`src/rtl/ifu_pkg.sv`:
```
// ============================================================================
// Module      : ifu_pkg
// Description : Shared widths, reset PC, state encodings and PC alignment
//               helper for the instruction fetch unit.
// Revision    : 1.0 - initial release
// ============================================================================
`default_nettype none

package ifu_pkg;

    localparam int REG_W_END = 31;
    localparam int IFU_W     = REG_W_END + 1;

    typedef logic [IFU_W-1:0] ifu_word_t;

    localparam ifu_word_t IFU_RESET_PC = 32'h8000_0000;

    localparam int IFU_STATE_W = 3;
    typedef logic [IFU_STATE_W-1:0] ifu_state_t;

    localparam ifu_state_t IFU_IDLE  = 3'd0;
    localparam ifu_state_t IFU_FETCH = 3'd1;
    localparam ifu_state_t IFU_WAIT  = 3'd2;
    localparam ifu_state_t IFU_DONE  = 3'd3;
    localparam ifu_state_t IFU_HOLD  = 3'd4;

    // Instructions are word aligned; the low two bits of a redirect are dropped.
    function automatic ifu_word_t ifu_align(input ifu_word_t addr);
        return {addr[IFU_W-1:2], 2'b00};
    endfunction

endpackage

`default_nettype wire

```
`src/rtl/ifu_watchdog.sv`:
```
// ============================================================================
// Module      : ifu_watchdog
// Description : Memory-response watchdog; counts cycles while enabled and
//               flags when the count equals LIMIT. Used with IFU_TIMEOUT_EN.
// Revision    : 1.0 - initial release
// ============================================================================
`default_nettype none

module ifu_watchdog #(
    parameter int unsigned LIMIT = 255
) (
    input  logic clock,
    input  logic reset,
    input  logic clear,
    input  logic enable,
    output logic hit
);

    localparam int CNT_W = (LIMIT < 1) ? 1 : $clog2(LIMIT + 1);

    logic [CNT_W-1:0] r_count;

    always_ff @(posedge clock) begin
        if (reset || clear) begin
            r_count <= '0;
        end else if (enable && !hit) begin
            r_count <= r_count + 1'b1;
        end
    end

    assign hit = (r_count == CNT_W'(LIMIT));

endmodule

`default_nettype wire

```
`src/rtl/ifu.sv`:
```
// ============================================================================
// Module      : ifu
// Description : Instruction fetch unit; one fetch in flight, presents the word
//               to the decoder and holds it until retirement. Optional fetch
//               timeout watchdog enabled by defining IFU_TIMEOUT_EN.
// Revision    : 1.0 - initial release
// ============================================================================
`default_nettype none

module ifu
    import ifu_pkg::*;
#(
    parameter ifu_word_t   RESET_PC       = IFU_RESET_PC,
    parameter int unsigned TIMEOUT_CYCLES = 255
) (
    input  logic             clock,
    input  logic             reset,
    output logic             mem_reqValid,
    output logic [IFU_W-1:0] mem_addr,
    input  logic             mem_respValid,
    input  logic [IFU_W-1:0] mem_rdata,
    output logic             reqValid,
    output logic [IFU_W-1:0] inst,
    output logic [IFU_W-1:0] pc,
    input  logic             nextValid,
    input  logic [IFU_W-1:0] pc_next,
    output logic             fault
);

    ifu_state_t r_state;
    ifu_state_t w_state_next;
    ifu_word_t  r_pc;
    ifu_word_t  r_inst;
    logic       w_wd_hit;

`ifdef IFU_TIMEOUT_EN
    logic r_fault;

    ifu_watchdog #(
        .LIMIT (TIMEOUT_CYCLES)
    ) u_watchdog (
        .clock  (clock),
        .reset  (reset),
        .clear  (r_state != IFU_WAIT),
        .enable (r_state == IFU_WAIT),
        .hit    (w_wd_hit)
    );

    // A response in the limit cycle takes priority over the timeout.
    always_ff @(posedge clock) begin
        if (reset) begin
            r_fault <= 1'b0;
        end else if (r_state == IFU_WAIT && !mem_respValid && w_wd_hit) begin
            r_fault <= 1'b1;
        end
    end

    assign fault = r_fault;
`else
    logic [31:0] w_unused_timeout;

    assign w_unused_timeout = 32'(TIMEOUT_CYCLES);
    assign w_wd_hit         = 1'b0;
    assign fault            = 1'b0;
`endif

    always_ff @(posedge clock) begin
        if (reset) begin
            r_state <= IFU_IDLE;
        end else begin
            r_state <= w_state_next;
        end
    end

    always_comb begin
        w_state_next = r_state;
        case (r_state)
            IFU_IDLE:  w_state_next = IFU_FETCH;
            IFU_FETCH: w_state_next = IFU_WAIT;
            IFU_WAIT: begin
                if (mem_respValid) begin
                    w_state_next = IFU_DONE;
                end else if (w_wd_hit) begin
                    w_state_next = IFU_FETCH;
                end
            end
            IFU_DONE:  w_state_next = IFU_HOLD;
            IFU_HOLD: begin
                if (nextValid) begin
                    w_state_next = IFU_FETCH;
                end
            end
            default:   w_state_next = IFU_IDLE;
        endcase
    end

    always_comb begin
        mem_reqValid = 1'b0;
        reqValid     = 1'b0;
        case (r_state)
            IFU_FETCH: mem_reqValid = 1'b1;
            IFU_DONE:  reqValid     = 1'b1;
            default: begin
                mem_reqValid = 1'b0;
                reqValid     = 1'b0;
            end
        endcase
    end

    // Each input only acts in the state that owns it; stray pulses are dropped.
    always_ff @(posedge clock) begin
        if (reset) begin
            r_pc   <= RESET_PC;
            r_inst <= '0;
        end else begin
            if (r_state == IFU_HOLD && nextValid) begin
                r_pc <= ifu_align(pc_next);
            end
            if (r_state == IFU_WAIT && mem_respValid) begin
                r_inst <= mem_rdata;
            end
        end
    end

    assign pc       = r_pc;
    assign mem_addr = r_pc;
    assign inst     = r_inst;

endmodule

`default_nettype wire

```
`config.mk`:
```
export PLATFORM = asap7
export DESIGN_NAME = ifu
export DESIGN_NICKNAME = d
export VERILOG_FILES = /design/src/rtl/ifu_pkg.sv /design/src/rtl/ifu_watchdog.sv /design/src/rtl/ifu.sv
export SDC_FILE = /design/constraint.sdc
export NUM_CORES = 1
export LEC_CHECK = 0
export ABC_CLOCK_PERIOD_IN_PS = 218
export BUFFER_PORTS_ARGS = -buffer_cell BUFx2_ASAP7_75t_R
export CAP_MARGIN = 20
export CORE_MARGIN = 1
export CORE_UTILIZATION = 30
export CORNER = BC
export CTS_CLUSTER_DIAMETER = 5
export DETAILED_ROUTE_END_ITERATION = 10
export MAX_ROUTING_LAYER = M5
export SETUP_SLACK_MARGIN = 2.0
export SLEW_MARGIN = 15
export SYNTH_ARGS = -nofsm -noshare
export SYNTH_HDL_FRONTEND = slang
export SYNTH_HIERARCHICAL = 1
export SYNTH_MINIMUM_KEEP_SIZE = 0
export SYNTH_SLANG_ARGS = --single-unit
```
`constraint.sdc`:
```
# times in ps, capacitances in fF
create_clock -name clock -period 218 [get_ports clock]
set_input_delay 10.9 -clock clock [delete_from_list [all_inputs] [get_ports clock]]
set_output_delay 10.9 -clock clock [all_outputs]
set_load 5 [all_outputs]
```
Yosys cells after proc, flatten, opt, wreduce, memory -nomap -nowiden. Cells that the tools add are included.

Register bits after elaboration: 65. Output and inout port bits: 99.

Eq/ne operators: 6. Mux-type cells: 5. Reductions and logical operators: 4.

Operators by type and width (count): one-hot mux 3 bit (5 select lines) (1); == test 3 x 2 -> 1 bit, second input constant (2); 2-to-1 mux 3 bit (2); != test 2 bit, second input constant (2); == test 3 x 1 -> 1 bit, second input constant (1); == test 3 bit, second input constant (1); logical NOT 3 bit (1); logical AND 1 bit (2); 2-to-1 mux 1 bit (2); AND reduction 2 bit (1).

Depth between registers and ports, before layout. Gate-level depths: netlist of the first run.

Depth in word-level cells: 3. Mapped depth: 6.

Least setup slack after synthesis of the first run. Ideal clock, no wire load.

Path kind: register -> register. From: register r_state[0]. To: register r_state[2]. Setup time: 15.1 ps. Slack: 64.2 ps. Required time: 202.9 ps. Arrival time: 138.7 ps. Stages on the path, launching flop included: 5. Cells stage by stage: DFFHQNx1 INVx2 BUFx3 AND3x1 OA21x2.

Longest elaborated chain between the ends: 3. Elaborated cells on any way between the ends: 9. Those cells by class: 6 x eq/ne; 1 x mux; 2 x reduce/logical.

RTL lines: start, declared (line ifu.sv:30) `ifu_state_t r_state;`; start signal, assigned (line ifu.sv:71) `r_state <= w_state_next;`; == test 3 bit / == test 3 x 2 -> 1 bit (equally long branches) (line ifu.sv:77) `case (r_state)`; != test 2 bit (no source line); AND reduction 2 bit (no source line).

Several ways; a longest one is shown, not always the timed one. A chain may end at the register's enable or synchronous reset.

Final worst setup path of the first run.
From: register r_state[0]. To: output port reqValid.

Longest elaborated chain between the ends: 2.

RTL lines: == test 3 x 2 -> 1 bit (line ifu.sv:100) `case (r_state)`; 2-to-1 mux 1 bit (line ifu.sv:100); end, declared (line ifu.sv:22) `output logic reqValid,`.

No other way between the ends.

==> out/results.ini, run 1 <==
[detailed_routing]
wl_m2_um=510
dr.first_iter.drc_count=95
antenna_left=0
wl_m4_um=124
wl_m3_um=504
drc=0
num_vias=4024
wirelength_mm=1.19
dr.pass1.iters=3
routedWlPerCell_um=1.82
viasPerCell=6.14

[cells_and_area]
mostFrequentLayoutCells=BUFx2 (236), INVx1 (65), DFFHQNx1 (65), NOR2x1 (32), AND5x1 (32)
final_common_cell=BUFx2
final_nets=629
diodes=0
synthToLayoutAreaGrowth_pct=34.8
drive_gt1_share_pct=58.4

[global_route]
grt_pass1_wl_mm=1.82
grt_pass1_vias=3847
grt-ovfl-total=0
grtUsageTotal_pct=8.84
grt_start_max_net_pins=66

[sta]
setup_tns_ps=0
setup_viol=0
hold_ws_ps=2.40
final-max-slew-violation-count=0
period_needed_ps=205
worstMarginPinSlew_ps=117
finalCritPeriodShare_pct=93.9
skew_ps=2.74
fmax_mhz=4880
hold_viol_final=0
relSlewSlack_pct=63.3
rsz0062_at_grt=false

[pwr]
vdd_drop_max_v=0.00506
internal_power_mw=0.750
power_frac_seq_pct=46.5
switchingPower_mw=0.307
comb_power_share_pct=21.8
clkPwrFrac_pct=31.8
pwr_density_cell_nw_per_um2=17000
switching_share_pct=29.1
leakage_nw=39.7

[logic_synthesis]
synthArstFlopShare_pct=0
synth_area_um2=46.1
syn_inst=376
syn_area_per_cell_um2=0.123
ys.flop_type=DFFHQNx1
synth-seq-cells=65
yosys_warnings=32
ys_seq_area_share_pct=41.1
ys_types=24

[cts]
cts_setup_buffers=0
cts.sinks=65
worstSkewPairLatency_ps=46
cts_buffers=9
htreeDepth=3
ctsRootBufferMaster=BUFx4
cts_resized=0
clk_pin_slew_worst_paths_ps=16
clock_path_buffers=2
cts_tree=done

[setup_path]
r2r_slack_ps=41
cp-start-kind=flip-flop
slowest_delay_ps=53
path_cells=INVx2 -> BUFx3 -> AND3x1 -> BUFx2
cp.required_ps=207
worst-setup-path-type=reg -> out
cp-end-kind=output pin
worstPathMaxFanout=32
crit_arrival_ps=194
slowest_stage=DFFHQNx1

[die]
num_rows=45
io_pins=167
core_um2=150
dieArea_um2=207
start_util_pct=30.7
die_w_um=14.4
dieHeight_um=14.4

[job]
cap_viol_max_count=0

[run_status]
status=complete, no violations

[place]
portBuffers=159
globalplace.congestion=0.605
dp_hpwl_um=766

[hold_path]
hp-class=in -> reg

critical path: cells and delay by family (launching register included):
family | cells | cell delay, ps
AND/OR/NAND/NOR | 1 | 26
buffers and inverters | 3 | 63
flip-flops | 1 | 53
cell families after synthesis:
kind of cell | share of synthesized area, %
AND/OR/NAND/NOR | 23.0
buffers and inverters | 20.2
flip-flops | 41.1
AO/OA/AOI/OAI | 15.3
other | 0.0948
XOR/XNOR | 0.348
final timing paths:
path	start	end	cells past startpoint
setup / recovery	r_state[0]$_SDFFE_PP0P_	reqValid	4
hold / removal	mem_rdata[27]	inst[27]$_SDFFE_PP0P_	4
setup reg to reg	r_state[1]$_SDFFE_PP0P_	inst[19]$_SDFFE_PP0P_	2
hold reg to reg	mem_addr[31]$_SDFFE_PP1P_	mem_addr[31]$_SDFFE_PP1P_	2
final cells by class:
cell class	instances	area, um^2
Tie cell	5	0.219
Sequential cell	65	19.0
Clock inverter	1	0.0729
Timing Repair Buffer	242	17.8
Tap cell	90	2.62
Inverter	69	3.11
Multi-Input combinational cell	169	17.8
Fill cell	689	88.1
Clock buffer	14	1.62
synthesized netlist by cell type (all sizes together) (2+ instances only):
cell type / count / area (um^2)
AND3: 3 / 0.262
AND4: 2 / 0.233
AND5: 32 / 3.73
AO21: 32 / 3.24
BUF: 72 / 6.23
DFFHQN: 65 / 19.0
INV: 69 / 3.11
NAND2: 2 / 0.233
NOR2: 32 / 2.80
OA21: 3 / 0.306
OA211: 30 / 3.50
OR4: 30 / 3.08
power by group through the flow:
stage	registers, mW	clock network (mW)	logic, mW
floorplan	0.503	0	0.173
CTS	0.491	0.345	0.225
global route	0.492	0.357	0.238
finish	0.491	0.336	0.230
global placement	0.507	0	0.200
detailed placement	0.507	0	0.199
per-layer routing:
layer  vias up  global-route usage (%)  share of wire (%)
M3         317                    12.1                 42
M2        2023                    15.8                 43
M6           0                       -                  0
M5           0                    2.55                4.6
M4          70                    3.01                 10
M1        1614                       -                  -
M7           -                       -                  0
what timing repair did:
action,4_1_cts,5_1_grt
hold buffers,65,12
endpoints found under the hold margin,63,12
endpoints found under the setup margin,0,0
metrics by stage:
step	setup WS [ps]	util (%)	power (mW)	area, um^2	cells
after floorplan	64.2	-	0.676	46.3	380
after global placement	42.7	36.5	0.707	54.9	563
after detailed placement	42.0	36.5	0.706	54.9	563
after CTS	11.7	40.8	1.06	61.3	643
after global routing	5.13	41.4	1.09	62.2	655
final	13.3	41.4	1.06	62.2	655
flip-flops by register name (all words and copies together) (netlist names):
| register | flops |
|---|---|
| inst | 32 |
| r_state | 3 |
| mem_addr | 30 |
Note: power is estimated with default switching activity, not from simulation.
==> run 2: changes to the inputs <==
--- a/config.mk
+++ b/config.mk
@@ -5,15 +5,16 @@
 export SDC_FILE = /design/constraint.sdc
 export NUM_CORES = 1
 export LEC_CHECK = 0
-export ABC_CLOCK_PERIOD_IN_PS = 218
+export ABC_CLOCK_PERIOD_IN_PS = 220
 export BUFFER_PORTS_ARGS = -buffer_cell BUFx2_ASAP7_75t_R
 export CAP_MARGIN = 20
 export CORE_MARGIN = 1
-export CORE_UTILIZATION = 30
+export CORE_UTILIZATION = 49
 export CORNER = BC
 export CTS_CLUSTER_DIAMETER = 5
 export DETAILED_ROUTE_END_ITERATION = 10
 export MAX_ROUTING_LAYER = M5
+export PLACE_DENSITY = 0.83
 export SETUP_SLACK_MARGIN = 2.0
 export SLEW_MARGIN = 15
 export SYNTH_ARGS = -nofsm -noshare
==> constraint.sdc (replaced) <==
# times in ps, capacitances in fF
create_clock -name clock -period 220 [get_ports clock]
set_input_delay 11 -clock clock [delete_from_list [all_inputs] [get_ports clock]]
set_output_delay 11 -clock clock [all_outputs]
set_load 5 [all_outputs]
==> run 2 against run 1 <==
Setup slack worse by 3.9 ps. First-iteration DRC count is 56% higher. Largest power group unchanged. Global-route usage is 4.4 points higher. Hold slack better by 0.17 ps. Sequential share of layout area is 0.19 points lower. Flip-flop and latch count stayed put. Via count is 4.6% higher.
==> out/results.ini, run 2 (synthesized netlist as in run 1, its figures left out) <==
[cells_and_area]
drive_gt1_share_pct=59.6  ; was 58.4%
diodes=0  ; unchanged
fin_area_um2=62.6  ; was 62.2 um^2
largest_reg_flops=32  ; unchanged
synthToLayoutAreaGrowth_pct=35.7  ; was 34.8%
final_nets=644  ; was 629
mostFrequentLayoutCells=BUFx2 (261), INVx1 (65), DFFHQNx1 (65), NOR2x1 (32), AND5x1 (32)  ; was BUFx2 (236), INVx1 (65), DFFHQNx1 (65), NOR2x1 (32), AND5x1 (32)
final_common_cell=BUFx2  ; unchanged
post-route-util_pct=68.5  ; was 41.4%

[pwr]
vdd_drop_max_v=0.00548  ; was 0.00506 V
leakage_nw=40.2  ; was 39.7 nW
pwr_density_cell_nw_per_um2=16600  ; was 17000 nW/um^2

[setup_path]
slowest_stage=DFFHQNx1  ; unchanged
cp.required_ps=209  ; was 207 ps
worstPathMaxFanout=32  ; unchanged
crit_buf_inv=3  ; unchanged
worst-setup-path-type=reg -> out  ; unchanged
critical_path.top_delay_family=buffers and inverters  ; unchanged
cp-start-kind=flip-flop  ; unchanged
slowest_delay_ps=55  ; was 53 ps
path_cells=INVx2 -> BUFx3 -> AND3x1 -> BUFx2  ; unchanged
cp-end-kind=output pin  ; unchanged
crit_arrival_ps=200  ; was 194 ps

[detailed_routing]
drc=0  ; unchanged
wirelength_mm=1.19  ; about the same
antenna_left=0  ; unchanged
dr.pass1.iters=3  ; unchanged
viasPerCell=6.46  ; was 6.14
num_vias=4208  ; was 4024
dr.first_iter.drc_count=148  ; was 95
routedWlPerCell_um=1.83  ; was 1.82 um

[sta]
relSlewSlack_pct=59.3  ; was 63.3%
setup_tns_ps=0  ; unchanged
rsz0062_at_grt=false  ; unchanged
fmax_mhz=4750
worstMarginPinSlew_ps=130  ; was 117 ps
skew_ps=3.04  ; was 2.74 ps
worst_slack_ps=9.38  ; was 13.3 ps
finalCritPeriodShare_pct=95.7
hold_viol_final=0  ; unchanged
final-max-slew-violation-count=0  ; unchanged
period_needed_ps=211
setup_viol=0  ; unchanged

[job]
cap_viol_max_count=0  ; unchanged

[die]
io_pins=167  ; unchanged
num_rows=35  ; was 45
dieArea_um2=137  ; was 207 um^2
dieHeight_um=11.7  ; was 14.4 um
core_um2=91.3  ; was 150 um^2
start_util_pct=50.5  ; was 30.7%
die_w_um=11.7  ; was 14.4 um

[place]
portBuffers=159  ; unchanged
dp_hpwl_um=722  ; was 766 um
place_ws_ps=45.6  ; was 42.0 ps
post_dp_cell_area_um2=54.2  ; was 54.9 um^2
globalplace.congestion=0.590  ; was 0.605

[cts]
ctsRootBufferMaster=BUFx2  ; was BUFx4
cts.sinks=65  ; unchanged
worstSkewPairLatency_ps=45  ; was 46 ps
cts_tree=done  ; unchanged
htreeDepth=3  ; unchanged
clk_pin_slew_worst_paths_ps=25  ; was 16 ps
cts_buffers=9  ; unchanged
clock_path_buffers=2  ; unchanged
cts_setup_buffers=0  ; unchanged

[global_route]
grt_start_max_net_pins=66  ; unchanged
grt_pass1_vias=4020  ; was 3847
grtUsageTotal_pct=13.2  ; was 8.84%
grt_pass1_wl_mm=1.81  ; was 1.82 mm
grt-ovfl-total=0  ; unchanged

[run_status]
status=complete, no violations  ; unchanged

[hold_path]
hp-class=in -> reg  ; unchanged

-- run 2: changes by cell type in the layout (fill, tap and decap cells not counted), moves of 2 or more --
cell | before | now
BUFx4f | 4 | 1
BUFx2 | 236 | 261
INVx5 | 0 | 2
INVx3 | 3 | 6
BUFx4 | 9 | 0
-- run 2: area by class of cell --
cell class              instances  area (um^2)
clock buffers                  11         1.21
multi-input cells             169         17.8
tie cells                       5        0.219
fillers                       440         28.8
well taps                      70         2.04
clock inverters                 5        0.423
flip-flops and latches         65         19.0
repair buffers                257         18.8
inverters                      69         3.12
-- run 2: power by group --
group,internal [mW],switching (mW),leakage [nW]
sequential,0.470,0.0144,10.7
clock,0.141,0.182,1.24
combinational,0.0989,0.132,28.3
total,0.710,0.329,40.2
-- run 2: per-layer routing --
| metal | wire, um | vias up | track usage (%) |
|---|---|---|---|
| M1 | - | 1645 | - |
| M2 | 387 | 2103 | 19.6 |
| M3 | 605 | 333 | 20.7 |
| M4 | 99 | 127 | 3.29 |
| M5 | 100 | 0 | 6.09 |
| M6 | 0 | 0 | - |
| M7 | 0 | - | - |
-- run 2: what timing repair did --
action | 4_1_cts | 5_1_grt
hold buffers | 73 | 20
gates resized for setup | 1 | 0
endpoints found under the hold margin | 52 | 20
endpoints found under the setup margin | 1 | 0
-- run 2: worst paths after layout --
| check | slack (ps) | from | cells after the start | end |
|---|---|---|---|---|
| setup reg to reg | 45 | r_state[1]$_SDFFE_PP0P_ | 3 | mem_addr[31]$_SDFFE_PP1P_ |
| setup / recovery | 9 | r_state[0]$_SDFFE_PP0P_ | 4 | reqValid |
| hold reg to reg | 50 | mem_addr[31]$_SDFFE_PP1P_ | 2 | mem_addr[31]$_SDFFE_PP1P_ |
| hold / removal | 3 | pc_next[28] | 3 | mem_addr[28]$_SDFFE_PP0P_ |
-- run 2: stage by stage --
| step | cells | hold slack (ps) | power [mW] |
|---|---|---|---|
| after CTS | 631 | 0.0306 | 1.03 |
| final | 651 | 2.57 | 1.04 |
| after floorplan | 380 | 25.6 | 0.670 |
| after global routing | 651 | 0.234 | 1.06 |
| after detailed placement | 542 | 38.1 | 0.695 |
| after global placement | 542 | 37.8 | 0.694 |
-- run 2: worst register-to-register path: stages, from the launching register on --
cell      delay, ps
DFFHQNx1         64
NAND2x2          54
OR5x1            35
OA21x2           16
